`src/rtl/div_pkg.sv`:
```
`default_nettype none
// div_pkg: shared types, defaults and the ratio legality rule for the fractional-N sequencer.
// Rev 1.0
package div_pkg;

  localparam int DEF_P_WIDTH = 5;
  localparam int DEF_S_WIDTH = 3;
  localparam int DEF_F_WIDTH = 16;
  localparam int M           = 1 << DEF_S_WIDTH;
  // Signed modulator carry: -3..+4 in the MASH build, 0..1 otherwise.
  localparam int C_WIDTH     = 4;

  typedef enum logic [1:0] {
    ST_IDLE = 2'd0,
    ST_ARM  = 2'd1,
    ST_RUN  = 2'd2
  } state_t;

  function automatic logic ratio_legal(input int ni, input int p_w, input int s_w);
    int pi;
    int si;
    pi = ni >>> s_w;
    si = ni & ((1 << s_w) - 1);
    return (ni >= 0) && (ni < (1 << (p_w + s_w))) && (pi > si) && (pi != 0);
  endfunction

  function automatic logic signed [C_WIDTH-1:0] carry_ext(input logic b);
    return {{(C_WIDTH-1){1'b0}}, b};
  endfunction

endpackage
`default_nettype wire

```
`src/rtl/dsm_mash.sv`:
```
`default_nettype none
// dsm_mash: delta-sigma carry generator stepped by the divider load strobe.
// DIV_RATIO_MASH111_EN selects MASH 1-1-1; otherwise a single first-order accumulator. Rev 1.0
module dsm_mash
  import div_pkg::*;
#(
  parameter int F_WIDTH = DEF_F_WIDTH
) (
  input  logic                      clk,
  input  logic                      rst,
  input  logic                      clr_i,
  input  logic                      en_i,
  input  logic [F_WIDTH-1:0]        frac_i,
  output logic signed [C_WIDTH-1:0] c_o
);

`ifdef DIV_RATIO_MASH111_EN
  logic [F_WIDTH-1:0] acc1_q, acc2_q, acc3_q;
  logic               c2_q, c3_q, c3_qq;
  logic [F_WIDTH:0]   acc1_d, acc2_d, acc3_d;

  // Each stage integrates the residue left by the previous one.
  assign acc1_d = {1'b0, acc1_q} + {1'b0, frac_i};
  assign acc2_d = {1'b0, acc2_q} + {1'b0, acc1_d[F_WIDTH-1:0]};
  assign acc3_d = {1'b0, acc3_q} + {1'b0, acc2_d[F_WIDTH-1:0]};

  assign c_o = carry_ext(acc1_d[F_WIDTH])
             + carry_ext(acc2_d[F_WIDTH]) - carry_ext(c2_q)
             + carry_ext(acc3_d[F_WIDTH]) - (carry_ext(c3_q) <<< 1) + carry_ext(c3_qq);

  always_ff @(posedge clk or posedge rst) begin
    if (rst) begin
      acc1_q <= '0;
      acc2_q <= '0;
      acc3_q <= '0;
      c2_q   <= 1'b0;
      c3_q   <= 1'b0;
      c3_qq  <= 1'b0;
    end else if (clr_i) begin
      acc1_q <= '0;
      acc2_q <= '0;
      acc3_q <= '0;
      c2_q   <= 1'b0;
      c3_q   <= 1'b0;
      c3_qq  <= 1'b0;
    end else if (en_i) begin
      acc1_q <= acc1_d[F_WIDTH-1:0];
      acc2_q <= acc2_d[F_WIDTH-1:0];
      acc3_q <= acc3_d[F_WIDTH-1:0];
      c2_q   <= acc2_d[F_WIDTH];
      c3_q   <= acc3_d[F_WIDTH];
      c3_qq  <= c3_q;
    end
  end
`else
  logic [F_WIDTH-1:0] acc_q;
  logic [F_WIDTH:0]   acc_d;

  assign acc_d = {1'b0, acc_q} + {1'b0, frac_i};
  assign c_o   = carry_ext(acc_d[F_WIDTH]);

  always_ff @(posedge clk or posedge rst) begin
    if (rst) begin
      acc_q <= '0;
    end else if (clr_i) begin
      acc_q <= '0;
    end else if (en_i) begin
      acc_q <= acc_d[F_WIDTH-1:0];
    end
  end
`endif

endmodule
`default_nettype wire

```
`src/rtl/div_ratio_ctrl.sv`:
```
`default_nettype none
// div_ratio_ctrl: fractional-N divide-ratio sequencer producing Pi/Si per divide cycle.
// Build option DIV_RATIO_MASH111_EN (in dsm_mash) selects the MASH 1-1-1 modulator. Rev 1.0
module div_ratio_ctrl
  import div_pkg::*;
#(
  parameter int P_WIDTH = DEF_P_WIDTH,
  parameter int S_WIDTH = DEF_S_WIDTH,
  parameter int F_WIDTH = DEF_F_WIDTH
) (
  input  logic                       Fin,
  input  logic                       rst,
  input  logic                       cfg_valid,
  output logic                       cfg_ready,
  input  logic [P_WIDTH+S_WIDTH-1:0] cfg_n,
  input  logic [F_WIDTH-1:0]         cfg_frac,
  input  logic                       ld,
  output logic [P_WIDTH-1:0]         Pi,
  output logic [S_WIDTH-1:0]         Si,
  output logic                       running,
  output logic                       err
);

  localparam int N_W = P_WIDTH + S_WIDTH;
  localparam int I_W = N_W + 2;

  state_t               state_q;
  logic [N_W-1:0]       n_act_q, n_pend_q;
  logic [F_WIDTH-1:0]   frac_act_q, frac_pend_q;
  logic                 pend_q;
  logic [P_WIDTH-1:0]   pi_q;
  logic [S_WIDTH-1:0]   si_q;
  logic                 err_q;

  logic                      hs;
  logic                      step;
  logic [N_W-1:0]            n_eff;
  logic [F_WIDTH-1:0]        frac_eff;
  logic signed [C_WIDTH-1:0] c;
  logic signed [I_W-1:0]     ni_d;
  logic                      ni_legal;
  logic                      cfg_legal;

  assign cfg_ready = ~pend_q;
  assign hs        = cfg_valid & cfg_ready;
  assign step      = ld & (state_q != ST_IDLE);

  // A pending config takes effect on the very ld that applies it.
  assign n_eff    = pend_q ? n_pend_q    : n_act_q;
  assign frac_eff = pend_q ? frac_pend_q : frac_act_q;

  assign ni_d      = $signed({2'b00, n_eff}) + $signed({{(I_W-C_WIDTH){c[C_WIDTH-1]}}, c});
  assign ni_legal  = ratio_legal(int'(ni_d), P_WIDTH, S_WIDTH);
  assign cfg_legal = ratio_legal(int'(cfg_n), P_WIDTH, S_WIDTH);

  dsm_mash #(
    .F_WIDTH (F_WIDTH)
  ) u_dsm (
    .clk    (Fin),
    .rst    (rst),
    .clr_i  (hs && (state_q == ST_IDLE)),
    .en_i   (step),
    .frac_i (frac_eff),
    .c_o    (c)
  );

  always_ff @(posedge Fin or posedge rst) begin
    if (rst) begin
      state_q     <= ST_IDLE;
      n_act_q     <= '0;
      frac_act_q  <= '0;
      n_pend_q    <= '0;
      frac_pend_q <= '0;
      pend_q      <= 1'b0;
      pi_q        <= '0;
      si_q        <= '0;
      err_q       <= 1'b0;
    end else begin
      case (state_q)
        ST_IDLE: begin
          if (hs) begin
            n_act_q    <= cfg_n;
            frac_act_q <= cfg_frac;
            err_q      <= ~cfg_legal;
            state_q    <= ST_ARM;
          end
        end
        ST_ARM, ST_RUN: begin
          if (ld) begin
            state_q <= ST_RUN;
            if (ni_legal) begin
              pi_q <= ni_d[N_W-1:S_WIDTH];
              si_q <= ni_d[S_WIDTH-1:0];
            end
            // Applying a config clears the sticky flag before judging the new ratio.
            err_q <= (err_q & ~pend_q) | ~ni_legal;
            if (pend_q) begin
              n_act_q    <= n_pend_q;
              frac_act_q <= frac_pend_q;
              pend_q     <= 1'b0;
            end
          end
          if (hs) begin
            n_pend_q    <= cfg_n;
            frac_pend_q <= cfg_frac;
            pend_q      <= 1'b1;
          end
        end
        default: state_q <= ST_IDLE;
      endcase
    end
  end

  assign Pi      = pi_q;
  assign Si      = si_q;
  assign err     = err_q;
  assign running = (state_q == ST_RUN);

endmodule
`default_nettype wire
```
`config.mk`:
```
export PLATFORM = asap7
export DESIGN_NAME = div_ratio_ctrl
export DESIGN_NICKNAME = d
export VERILOG_FILES = /design/src/rtl/div_pkg.sv /design/src/rtl/dsm_mash.sv /design/src/rtl/div_ratio_ctrl.sv
export SDC_FILE = /design/constraint.sdc
export NUM_CORES = 1
export LEC_CHECK = 0
export BUFFER_PORTS_ARGS = -buffer_cell BUFx2_ASAP7_75t_R
export CAP_MARGIN = 10
export CELL_PAD_IN_SITES_DETAIL_PLACEMENT = 0
export CELL_PAD_IN_SITES_GLOBAL_PLACEMENT = 1
export CORE_MARGIN = 1
export CORE_UTILIZATION = 30
export CORNER = TC
export DETAILED_ROUTE_END_ITERATION = 8
export HOLD_SLACK_MARGIN = 3.0
export MAX_ROUTING_LAYER = M5
export PLACE_DENSITY = 0.61
export SYNTH_ARGS = -nofsm -noshare
export SYNTH_HDL_FRONTEND = slang
export SYNTH_SLANG_ARGS = --single-unit
```
`constraint.sdc`:
```
# times in ps, capacitances in fF
create_clock -name Fin -period 1250 [get_ports Fin]
set_input_delay 187.5 -clock Fin [delete_from_list [all_inputs] [get_ports Fin]]
set_output_delay 187.5 -clock Fin [all_outputs]
set_load 5 [all_outputs]
```
Word-level counts from Yosys, hierarchy flattened
Cells that the tools add are included.

cells by class
  multiplexer cells = 18
  equality and inequality tests = 4
  add/subtract/negate cells = 2
  bitwise gates (word level) = 7
  reductions and logical operators = 18
  $mul = 0
  $lt $le $gt $ge = 4
  shifts and indexed selects = 0
  div/mod/pow operators = 0

operator list
  cell                  number
  $mux W16              5
  $reduce_bool A32 Y1   2
  $pmux W16 S2          1
  $mux W8               3
  $add A16 B16 Y17      1
  $pmux W8 S2           1
  $add A8 B1 Y9         1
  $ge A9 B1 Y1 const B  1
  $lt A9 B9 Y1 const B  1
  $reduce_bool A2 Y1    4
  $gt A6 B3 Y1          1
  $reduce_and A2 Y1     3
  $reduce_and A3 Y1     2
  $gt A5 B3 Y1          1
  $logic_and A1 B1 Y1   5
  $mux W1               4
  $mux W2               2
  $ne A2 B2 Y1 const B  2
  $pmux W2 S2           1
  $and A1 B1 Y1         3
  $not A1 Y1            3
  $eq A2 B1 Y1 const B  1
  $eq A2 B2 Y1 const B  1
  $logic_not A2 Y1      1
  other kinds (3)       3

storage, ports and cells
  bits in latches = 0
  flip-flop bits (word level) = 76
  memories = 0
  memory bits (read-only) = 0
  memory bits (writable) = 0
  word-level logic and storage cells = 63
  input bits = 28

Logic depth before layout (Yosys ltp)
Gate-level depths: netlist of the first run.

  word-level depth = 11
  mapped depth = 18

By module
A second synthesis of the first run with hierarchy kept.

second synthesis, totals
  cell total of the unflattened synthesis = 618
  area total of the unflattened synthesis = 81.881 um^2

modules (own cells, without submodules)
  module          area each (um^2)  cells each  sequential area each (um^2)  times used
  div_ratio_ctrl  55.973            410         22.745                       1
  dsm_mash        25.909            208         6.065                        1

Worst setup path after synthesis of the first run
No wires, ideal clock.

  path type = register -> register
  start point = register pend_q
  end point = register u_dsm.acc_q[15]
  data required time = 1229.4 ps
  stages on the path, launching flop included = 19
  arrival = 625.5 ps
  slack = 603.9 ps
  cell sequence = DFFASRHQNx1 > INVx2 > BUFx3 > BUFx2 > AO21x1 > NOR2x1 > FAx1 > INVx1 > FAx1 > INVx1 > MAJx2 > AO221x1 > OA211x2 > OR3x1 > OA21x2 > OA211x2 > OR4x1 > XOR2x2 > AO22x1

on the way
  longest elaborated chain between the ends = 4
  elaborated cells between the ends (all ways) = 8
  classes of those cells = 1 x add/sub; 3 x mux; 2 x bitwise; 2 x reduce/logical

RTL lines
  what                                                      RTL line                              source
  start: declaration                                        div_ratio_ctrl.sv:30                  logic pend_q;
  start signal: assignment                                  div_ratio_ctrl.sv:74                  pend_q <= 1'b0;
  start signal: assignment                                  div_ratio_ctrl.sv:100                 pend_q <= 1'b0;
  start signal: assignment                                  div_ratio_ctrl.sv:106                 pend_q <= 1'b1;
  $mux W16 / $not A1 Y1 (equally long branches)             -
  $add A16 B16 Y17 / $and A1 B1 Y1 (equally long branches)  dsm_mash.sv:59, div_ratio_ctrl.sv:45
  $mux W16 / $logic_and A1 B1 Y1 (equally long branches)    dsm_mash.sv:67, div_ratio_ctrl.sv:61
  $mux W16 / $reduce_bool A2 Y1 (equally long branches)     -
  end signal: assignment                                    dsm_mash.sv:68                        acc_q <= acc_d[F_WIDTH-1:0];
  end: declaration                                          dsm_mash.sv:56                        logic [F_WIDTH-1:0] acc_q;

Several ways; a longest one is shown, not always the timed one. The select of a mux whose other input is x is not followed.
A chain may end at the register's enable or synchronous reset.

Final worst setup path of the first run
Same ends and word-level chain as after synthesis.

==> run metrics, run 1 <==
run status=finished with violations; violated checks=max-slew violations; postcts setup bufs=0; largest net degree at the start of global routing=77; largest driver fanout on the critical path=33; largest area contributor in the synthesized netlist=DFFASRHQNx1_ASAP7_75t_R; count of input and output buffers=38; Floorplan Core Area=246 sq um; prevailing post-synth register cell=DFFASRHQNx1_ASAP7_75t_R; Synth warnings=1; half-perimeter wire length after placement=1.11 mm; vertical die dimension=17.8 um; Placement Setup Slack=631 ps; CTS buffer count=9; Cell Area, Placed=82.2 sq um; H-tree levels=3; RSZ-0062 raised after global routing=false; min setup slack post-route=627 ps; Synth top cells by count=76 x DFFASRHQNx1_ASAP7_75t_R, 62 x NAND2x1_ASAP7_75t_R, 54 x AO21x1_ASAP7_75t_R; fill cell count=1165; total number of placement rows=58; Overflow after GRT=0; CP Class=reg2reg; Worst Hold Path Cells=1; endpoint required time on the critical path=1296 ps; gate count of the mapped netlist=548; path category of the worst min-delay check=reg2reg; endpoint of the most critical register-to-register path=u_dsm.acc_q[15]; average via count per standard cell=6.91; startpoint class of the critical path=flop; Slew Limit Headroom=-1.43%; hold path endpoint=n_act_q[7]; post-synth top area share=38.6%; starting utilization of the core area=30.4%; critical path arrival=669 ps; post_cts resized=0; clock insertion delay at the later pin of the skew report=64 ps; root buffer cell=BUFx4_ASAP7_75t_R; GP Congestion=0.630; number of nets still failing antenna checks after routing=0; dominant cells by area after synthesis=DFFASRHQNx1_ASAP7_75t_R 39%, NAND2x1_ASAP7_75t_R 7.3%, AO21x1_ASAP7_75t_R 6.3%; Max Transition Viols Final=9; wire length reported by the detailed router=1.59 mm; CP endpoint kind=flop; Worst Hold Launch=n_act_q[7]; actual transition at the worst max-transition pin=325 ps; aggregate global-route resource usage=8.05%; Period Utilization, post-route=49.8%; Post-Layout Inst Area=83.9 sq um; sequential fraction of the synthesis area=38.6%; Total Neg Setup Slack=0 ps; maximum clock rate=1610 MHz; netlist area before placement=74.7 sq um; CTS tree=done; final total power=132 uW; instance count after placement with tap cells included=751; Post-synth ARST share=100%; drt pass-1 iters=4; final clock skew=4.62 ps; MaxCap Viol Count=0; VDD IR max=0.000553 V; number of global-route vias before repair=4917; number of design-rule violations left by the first detailed-router iteration=105; ANT cells=0; R2R cell count=17; Top-Level Pins=39; number of storage elements in the synthesis netlist=76; Nets=676; clk sinks=76; Residual DRC=0; R2R Setup Slk=627 ps; wire length of the first global-routing pass=2.54 mm; share of post-route cells with drive strength above 1=34.1%; Layout Cells excl Fill=765; detailed-route via count=5287; Max clock buf depth=2; routed wire length per instance=2.08 um; R2R Path Start=pend_q; total power divided by cell area=1570 nW/um^2; CTS Hold Buffers Added=0; Syn Area/Cell=0.136 sq um; Area growth syn-to-layout=12.3%; setup-violating endpoint count in the final report=0; cell leakage power=0.0676 uW; minimum clock period after layout=623 ps; area enclosed by the die boundary=316 sq um; final hold viol count=0; count leader, synth=DFFASRHQNx1_ASAP7_75t_R; number of different library cells in the post-synthesis netlist=37; die outline width=17.8 um; clock slew at the register clock pins of the worst setup and hold paths=25 ps
flip-flops by register name, indices dropped and copies added, names as in the netlist:
register,count
Si,3
err,1
state_q,2
n_pend_q,8
frac_pend_q,16
u_dsm.acc_q,16
pend_q,1
frac_act_q,16
n_act_q,8
Pi,5
worst max-delay path by stage:
| stage | from | endpoint | slack [ps] |
|---|---|---|---|
| 4_1_cts | pend_q | u_dsm.acc_q[15] | 630 |
| 6_report | pend_q | u_dsm.acc_q[15] | 627 |
| 5_1_grt | pend_q | u_dsm.acc_q[15] | 606 |
| 3_5_place_dp | pend_q | u_dsm.acc_q[15] | 631 |
| 2_1_floorplan | pend_q | u_dsm.acc_q[15] | 604 |
| 3_3_place_gp | pend_q | u_dsm.acc_q[15] | 638 |
worst max-delay path, cell delays in order, from the launching register on:
cell,delay [ps]
DFFASRHQNx1_ASAP7_75t_R,65
BUFx3_ASAP7_75t_R,55
AND2x2_ASAP7_75t_R,31
AO21x1_ASAP7_75t_R,20
NOR2x1_ASAP7_75t_R,15
FAx1_ASAP7_75t_R,36
INVx1_ASAP7_75t_R,25
FAx1_ASAP7_75t_R,36
INVx1_ASAP7_75t_R,18
MAJx2_ASAP7_75t_R,33
AO221x1_ASAP7_75t_R,39
OA211x2_ASAP7_75t_R,42
OR3x1_ASAP7_75t_R,27
OA21x2_ASAP7_75t_R,25
OA211x2_ASAP7_75t_R,35
OR4x1_ASAP7_75t_R,39
XOR2x2_ASAP7_75t_R,35
AO22x1_ASAP7_75t_R,21
metrics by stage:
| step | util (%) | hold slack [ps] |
|---|---|---|
| after global placement | 33.4 | 55.9 |
| after detailed placement | 33.4 | 55.5 |
| after floorplan | - | 53.9 |
| final | 34.1 | 55.6 |
| after global routing | 34.1 | 57.4 |
| after CTS | 34.1 | 55.9 |
cells by family (layout without fill, tap and decap cells):
| kind of cell | Yosys count | in the layout | synth area share [%] |
|---|---|---|---|
| adder cells (fa/ha/maj) | 17 | 17 | 3.18 |
| other | 1 | 76 | 0.0585 |
| buffers and inverters | 78 | 104 | 6.01 |
| flip-flops | 76 | 76 | 38.6 |
| AND/OR/NAND/NOR | 164 | 164 | 20.0 |
| XOR/XNOR | 23 | 23 | 4.96 |
| AO/OA/AOI/OAI | 189 | 189 | 27.2 |
placed cells by master (no fill, tap or decap), types with 4 or more instances in the layout:
cell	count
XOR2x2_ASAP7_75t_R	8
OA211x2_ASAP7_75t_R	35
BUFx4_ASAP7_75t_R	9
OA21x2_ASAP7_75t_R	39
AND3x1_ASAP7_75t_R	14
AO21x1_ASAP7_75t_R	54
TIEHIx1_ASAP7_75t_R	76
MAJx2_ASAP7_75t_R	15
OR3x1_ASAP7_75t_R	7
INVx1_ASAP7_75t_R	45
BUFx8_ASAP7_75t_R	4
XNOR2x2_ASAP7_75t_R	14
NAND2x1_ASAP7_75t_R	62
OR2x2_ASAP7_75t_R	9
AOI21x1_ASAP7_75t_R	31
BUFx3_ASAP7_75t_R	5
OAI21x1_ASAP7_75t_R	12
DFFASRHQNx1_ASAP7_75t_R	76
AND2x2_ASAP7_75t_R	40
AO22x1_ASAP7_75t_R	5
BUFx2_ASAP7_75t_R	38
OAI22x1_ASAP7_75t_R	5
NOR2x1_ASAP7_75t_R	17
metal layers:
layer | global-route usage, % | routed length, um | vias up
M5 | 1.47 | 31 | 0
M1 | - | - | 1988
M4 | 1.35 | 75 | 31
M7 | - | 0 | -
M2 | 14.9 | 700 | 3059
M3 | 12.4 | 783 | 209
M6 | - | 0 | 0
area by class of cell:
| type | count | area (sq um) | share of cell area (%) |
|---|---|---|---|
| clock inverters | 1 | 0.0729 | 0.0869 |
| clock buffers | 13 | 1.62 | 1.93 |
| tie cells | 76 | 3.32 | 3.96 |
| multi-input cells | 393 | 41.4 | 49.3 |
| repair buffers | 43 | 3.21 | 3.82 |
| well taps | 116 | 3.38 | 4.03 |
| flip-flops and latches | 76 | 28.8 | 34.3 |
| inverters | 47 | 2.08 | 2.49 |
where the power goes:
part | total [uW] | internal [uW] | switching (uW) | leakage, uW
combinational | 23.4 | 10.7 | 12.7 | 0.0508
clock | 48.7 | 23.9 | 24.8 | 0.00211
sequential | 59.9 | 58.8 | 1.07 | 0.0147
total | 132 | 93.4 | 38.6 | 0.0676
Note: power is estimated with default switching activity, not from simulation.
==> run 2: changes to the inputs <==
- ABC_AREA: not set -> 1
- PLACE_DENSITY: 0.61 -> 0.64
- clock period: 1250 -> 561 ps (I/O delays scaled with it)
==> run metrics, run 2 <==
endpoint required time on the critical path=608 ps; Overflow after GRT=0; Floorplan Core Area=284 sq um; GP Congestion=0.586; run status=finished, final reports clean; gate count of the mapped netlist=701; largest area contributor in the synthesized netlist=DFFASRHQNx1_ASAP7_75t_R; Residual DRC=0; final hold viol count=0; netlist area before placement=86.6 sq um; starting utilization of the core area=30.5%; routed wire length per instance=1.87 um; CP endpoint kind=flop; CTS buffer count=9; RSZ-0062 raised after global routing=true; ANT cells=0; CTS Hold Buffers Added=0; share of post-route cells with drive strength above 1=20.2%; H-tree levels=3; critical path arrival=591 ps; fill cell count=1463; total number of placement rows=62; average via count per standard cell=6.43; detailed-route via count=6123; wire length of the first global-routing pass=2.82 mm; CTS tree=done; aggregate global-route resource usage=7.99%; largest driver fanout on the critical path=23; half-perimeter wire length after placement=1.26 mm; Critical Path Slowest Stage Cell=DFFASRHQNx1_ASAP7_75t_R; Syn Area/Cell=0.124 sq um; final clock skew=4.59 ps; commonest cells after routing, fill and taps aside=95 x INVx1_ASAP7_75t_R, 91 x NOR2x1_ASAP7_75t_R, 90 x AO21x1_ASAP7_75t_R; clock slew at the register clock pins of the worst setup and hold paths=26 ps; Top Registers=frac_act_q (16), frac_pend_q (16), u_dsm.acc_q (16); dominant cells by area after synthesis=DFFASRHQNx1_ASAP7_75t_R 33%, AO21x1_ASAP7_75t_R 9.2%, NOR2x1_ASAP7_75t_R 9.2%; vertical die dimension=19.0 um; area enclosed by the die boundary=361 sq um; prevailing post-synth register cell=DFFASRHQNx1_ASAP7_75t_R; setup-violating endpoint count in the final report=0; clk sinks=76; slowest cell delay on critical path=68 ps; number of storage elements in the synthesis netlist=76; Top-Level Pins=39; number of nets still failing antenna checks after routing=0; cell mode on critical path=NAND2x1_ASAP7_75t_R; Cell Chain, Critical Path=BUFx3 -> BUFx4 -> NAND2x1 -> INVx1 -> OAI21x1 -> NAND2x1 -> NOR2x1 -> NAND2x1 -> NOR2x1 -> OAI21x1 -> AOI21x1 -> NAND3x2 -> BUFx6f -> XOR2x2 -> INVx2 -> OAI21x1 -> NAND2x1 -> AOI21x1 -> BUFx6f -> NAND3x1 -> NAND2x1; post-synth top area share=33.3%; maximum clock rate=1840 MHz; drt pass-1 iters=3; actual transition at the worst max-transition pin=152 ps; clock insertion delay at the later pin of the skew report=65 ps; Slew Limit Headroom=52.3%; count of input and output buffers=38; path category of the worst min-delay check=in2reg; CP Class=reg2reg; root buffer cell=BUFx4_ASAP7_75t_R; number of different library cells in the post-synthesis netlist=32; count leader, synth=INVx1_ASAP7_75t_R; die outline width=19.0 um; Area growth syn-to-layout=13.1%; sequential fraction of the synthesis area=33.3%; wire length reported by the detailed router=1.78 mm; startpoint class of the critical path=flop; Nets=855; number of global-route vias before repair=5637; number of design-rule violations left by the first detailed-router iteration=109; MaxCap Viol Count=0; Period Utilization, post-route=96.9%; final core area utilization=34.5%; Max clock buf depth=2; Synth warnings=1; Post-synth ARST share=100%; most common library cell in the layout ignoring fill and taps=INVx1_ASAP7_75t_R; minimum clock period after layout=544 ps; largest net degree at the start of global routing=77; Synth top cells by count=97 x INVx1_ASAP7_75t_R, 91 x AO21x1_ASAP7_75t_R, 91 x NOR2x1_ASAP7_75t_R; Max Transition Viols Final=0
run 2: per-stage QoR:
stage	hold WS, ps	cells	setup TNS (ps)	setup slack, ps	area [sq um]
2_1_floorplan	54.3	776	-529	-65.4	90.3
3_5_place_dp	56.7	925	-172	-24.5	94.9
6_report	36.9	952	0	17.3	97.9
4_1_cts	34.4	943	0	1.20	97.0
3_3_place_gp	56.6	925	-107	-17.4	94.9
5_1_grt	32.4	952	-9.92	-2.51	97.9
run 2: cells by family (layout without fill, tap and decap cells):
| group | after synthesis | count (layout) | synth area share [%] |
|---|---|---|---|
| adder cells (fa/ha/maj) | 2 | 2 | 0.471 |
| AND/OR/NAND/NOR | 268 | 268 | 30.2 |
| buffers and inverters | 130 | 182 | 8.67 |
| flip-flops | 76 | 76 | 33.3 |
| XOR/XNOR | 5 | 5 | 0.926 |
| AO/OA/AOI/OAI | 219 | 219 | 26.4 |
| other | 1 | 76 | 0.0505 |
run 2: critical path: cells and delay by family, from the launching register on:
kind	cells	cell delay [ps]
buffers and inverters	6	148
AO/OA/AOI/OAI	5	94
AND/OR/NAND/NOR	9	157
XOR/XNOR	1	38
flip-flops	1	68
run 2: area by class of cell:
type                            instances  area (sq um)  area share, %
Clock inverter                          1        0.0729         0.0744
Sequential cell                        76          28.8           29.4
Timing Repair Buffer                   66          5.61           5.73
Multi-Input combinational cell        494          50.4           51.5
Tap cell                              124          3.62           3.69
Tie cell                               76          3.32           3.39
Inverter                              102          4.62           4.72
Clock buffer                           13          1.47           1.50
run 2: path summary, 6_finish.rpt:
kind / start / endpoint / slack (ps) / depth (start not counted)
max: pend_q / Si[1] / 17 / 21
min: cfg_frac[9] / frac_pend_q[9] / 37 / 2
max reg2reg: pend_q / Si[1] / 17 / 21
min reg2reg: u_dsm.acc_q[1] / u_dsm.acc_q[1] / 56 / 1
max in group asynchronous: rst / n_act_q[7] / 464 / 3
min in group asynchronous: rst / frac_act_q[4] / 52 / 3
run 2: repair_timing:
item                                    4_1_cts  5_1_grt
setup buffers                                 4        9
pin swaps                                     4       20
gates resized for setup                       2        7
gates cloned                                  0        0
endpoints found under the setup margin        9        8
run 2: layer usage:
layer / routed length, um / global-route usage (%) / up-vias / part of all wire, %
M7: 0 / - / - / 0
M6: 0 / - / 0 / 0
M5: 41 / 1.63 / 0 / 2.3
M4: 84 / 0.938 / 38 / 4.7
M3: 827 / 11.7 / 215 / 46
M2: 826 / 15.6 / 3438 / 46
M1: - / - / 2432 / -
Power of run 2 is left out: the tool's default activity adds up to more than one toggle a clock period on the data nets, which glitch-free logic cannot reach.
==> run 3: changes to the inputs <==
- CELL_PAD_IN_SITES_DETAIL_PLACEMENT: 0 -> not set
- CELL_PAD_IN_SITES_GLOBAL_PLACEMENT: 1 -> not set
- PLACE_DENSITY: 0.64 -> 0.55
==> run metrics, run 3 (same netlist as run 2, synthesis figures left out) <==
run status=finished, final reports clean; RSZ-0062 raised after global routing=true; M2 Wirelength=830 um; ANT cells=0; Top-Level Pins=39; Residual DRC=0; most common library cell in the layout ignoring fill and taps=INVx1_ASAP7_75t_R; GP Congestion=0.594; Total Neg Setup Slack=0 ps; min setup slack post-route=21.6 ps; clock slew at the register clock pins of the worst setup and hold paths=25 ps; CTS buffer count=9; detailed-routed wire length on M4=87 um; Max clock buf depth=2; maximum clock rate=1850 MHz; Max Transition Viols Final=0; vertical die dimension=19.0 um; root buffer cell=BUFx4_ASAP7_75t_R; minimum clock period after layout=539 ps; detailed-route via count=6069; path category of the worst min-delay check=in2reg; Slew Limit Headroom=26.2%; half-perimeter wire length after placement=1.24 mm; Routed M3 length=823 um; final clock skew=4.19 ps; wire length reported by the detailed router=1.78 mm; H-tree levels=3; starting utilization of the core area=30.5%; routed wire length per instance=1.86 um; Floorplan Core Area=284 sq um; MaxCap Viol Count=0; wire length of the first global-routing pass=2.85 mm; CP endpoint kind=flop; count of input and output buffers=38; CP Class=reg2reg; endpoint required time on the critical path=608 ps; Placement Setup Slack=-21.3 ps; CTS tree=done; aggregate global-route resource usage=8.01%; largest net degree at the start of global routing=54; number of nets still failing antenna checks after routing=0; final hold viol count=0; Area growth syn-to-layout=13.6%; commonest cells after routing, fill and taps aside=95 x INVx1_ASAP7_75t_R, 90 x NOR2x1_ASAP7_75t_R, 90 x AO21x1_ASAP7_75t_R; area enclosed by the die boundary=361 sq um; Nets=855; largest driver fanout on the critical path=7; number of global-route vias before repair=5644; share of post-route cells with drive strength above 1=20.4%; clk sinks=76; startpoint class of the critical path=flop; critical path arrival=587 ps; total number of placement rows=62; clock insertion delay at the later pin of the skew report=65 ps; actual transition at the worst max-transition pin=236 ps; die outline width=19.0 um; Top Registers=frac_act_q (16), frac_pend_q (16), u_dsm.acc_q (16); average via count per standard cell=6.36; drt pass-1 iters=4; Overflow after GRT=0; setup-violating endpoint count in the final report=0; Period Utilization, post-route=96.1%; number of design-rule violations left by the first detailed-router iteration=116
[run 3: layout make-up]
cell class,count,area (sq um)
Tap cell,124,3.62
Fill cell,1415,185
Clock inverter,2,0.160
Timing Repair Buffer,66,5.61
Tie cell,76,3.32
Multi-Input combinational cell,494,50.5
Inverter,102,4.62
Clock buffer,14,1.75
Sequential cell,76,28.8
[run 3: repair_timing]
action	CTS	global route
pin swaps	4	20
cloned	0	1
setup endpoints to repair	9	9
gates resized for setup	0	4
hold buffers	0	0
setup buffers	3	13
[run 3: critical path, stage by stage (launching register included)]
cell and delay (ps):
DFFASRHQNx1_ASAP7_75t_R 66, BUFx6f_ASAP7_75t_R 27, AND2x4_ASAP7_75t_R 20, AO21x2_ASAP7_75t_R 19, NOR2x1_ASAP7_75t_R 16, FAx1_ASAP7_75t_R 40
NOR2x1_ASAP7_75t_R 25, INVx1_ASAP7_75t_R 16, AOI21x1_ASAP7_75t_R 13, OAI21x1_ASAP7_75t_R 19, NOR3x1_ASAP7_75t_R 21, OAI21x1_ASAP7_75t_R 22
AOI21x1_ASAP7_75t_R 27, NAND3x2_ASAP7_75t_R 30, NOR2x2_ASAP7_75t_R 23, AOI21x1_ASAP7_75t_R 23, NAND2x1_ASAP7_75t_R 17, NOR2x2_ASAP7_75t_R 16
INVx2_ASAP7_75t_R 9, OAI21x1_ASAP7_75t_R 17, BUFx6f_ASAP7_75t_R 25, OAI21x1_ASAP7_75t_R 11, NAND2x1_ASAP7_75t_R 18
[run 3: final timing paths]
check                      slack, ps  cells past startpoint               to            from
max                               22                     22            Pi[0]          pend_q
min                               37                      2       state_q[1]              ld
max reg2reg                       22                     22            Pi[0]          pend_q
min reg2reg                       58                      1   u_dsm.acc_q[1]  u_dsm.acc_q[1]
max in group asynchronous        383                      3    frac_act_q[5]             rst
min in group asynchronous         40                      2  frac_pend_q[14]             rst
[run 3: metrics by stage]
| step | std cells | util (%) | cell area (sq um) | hold slack [ps] |
|---|---|---|---|---|
| global route | 954 | 34.7 | 98.4 | 30.6 |
| global placement | 921 | 33.4 | 94.7 | 56.9 |
| detailed placement | 921 | 33.4 | 94.7 | 58.9 |
| floorplan | 776 | - | 90.3 | 54.3 |
| CTS | 940 | 34.2 | 97.0 | 34.4 |
| finish | 954 | 34.7 | 98.4 | 37.2 |
[run 3: layer usage]
| layer | global-route usage, % | part of all wire, % | vias up |
|---|---|---|---|
| M1 | - | - | 2434 |
| M2 | 15.8 | 47 | 3400 |
| M3 | 11.6 | 46 | 203 |
| M4 | 1.08 | 4.9 | 32 |
| M5 | 1.53 | 2.0 | 0 |
| M6 | - | 0 | 0 |
| M7 | - | 0 | - |
Power of run 3 is left out for the same reason.
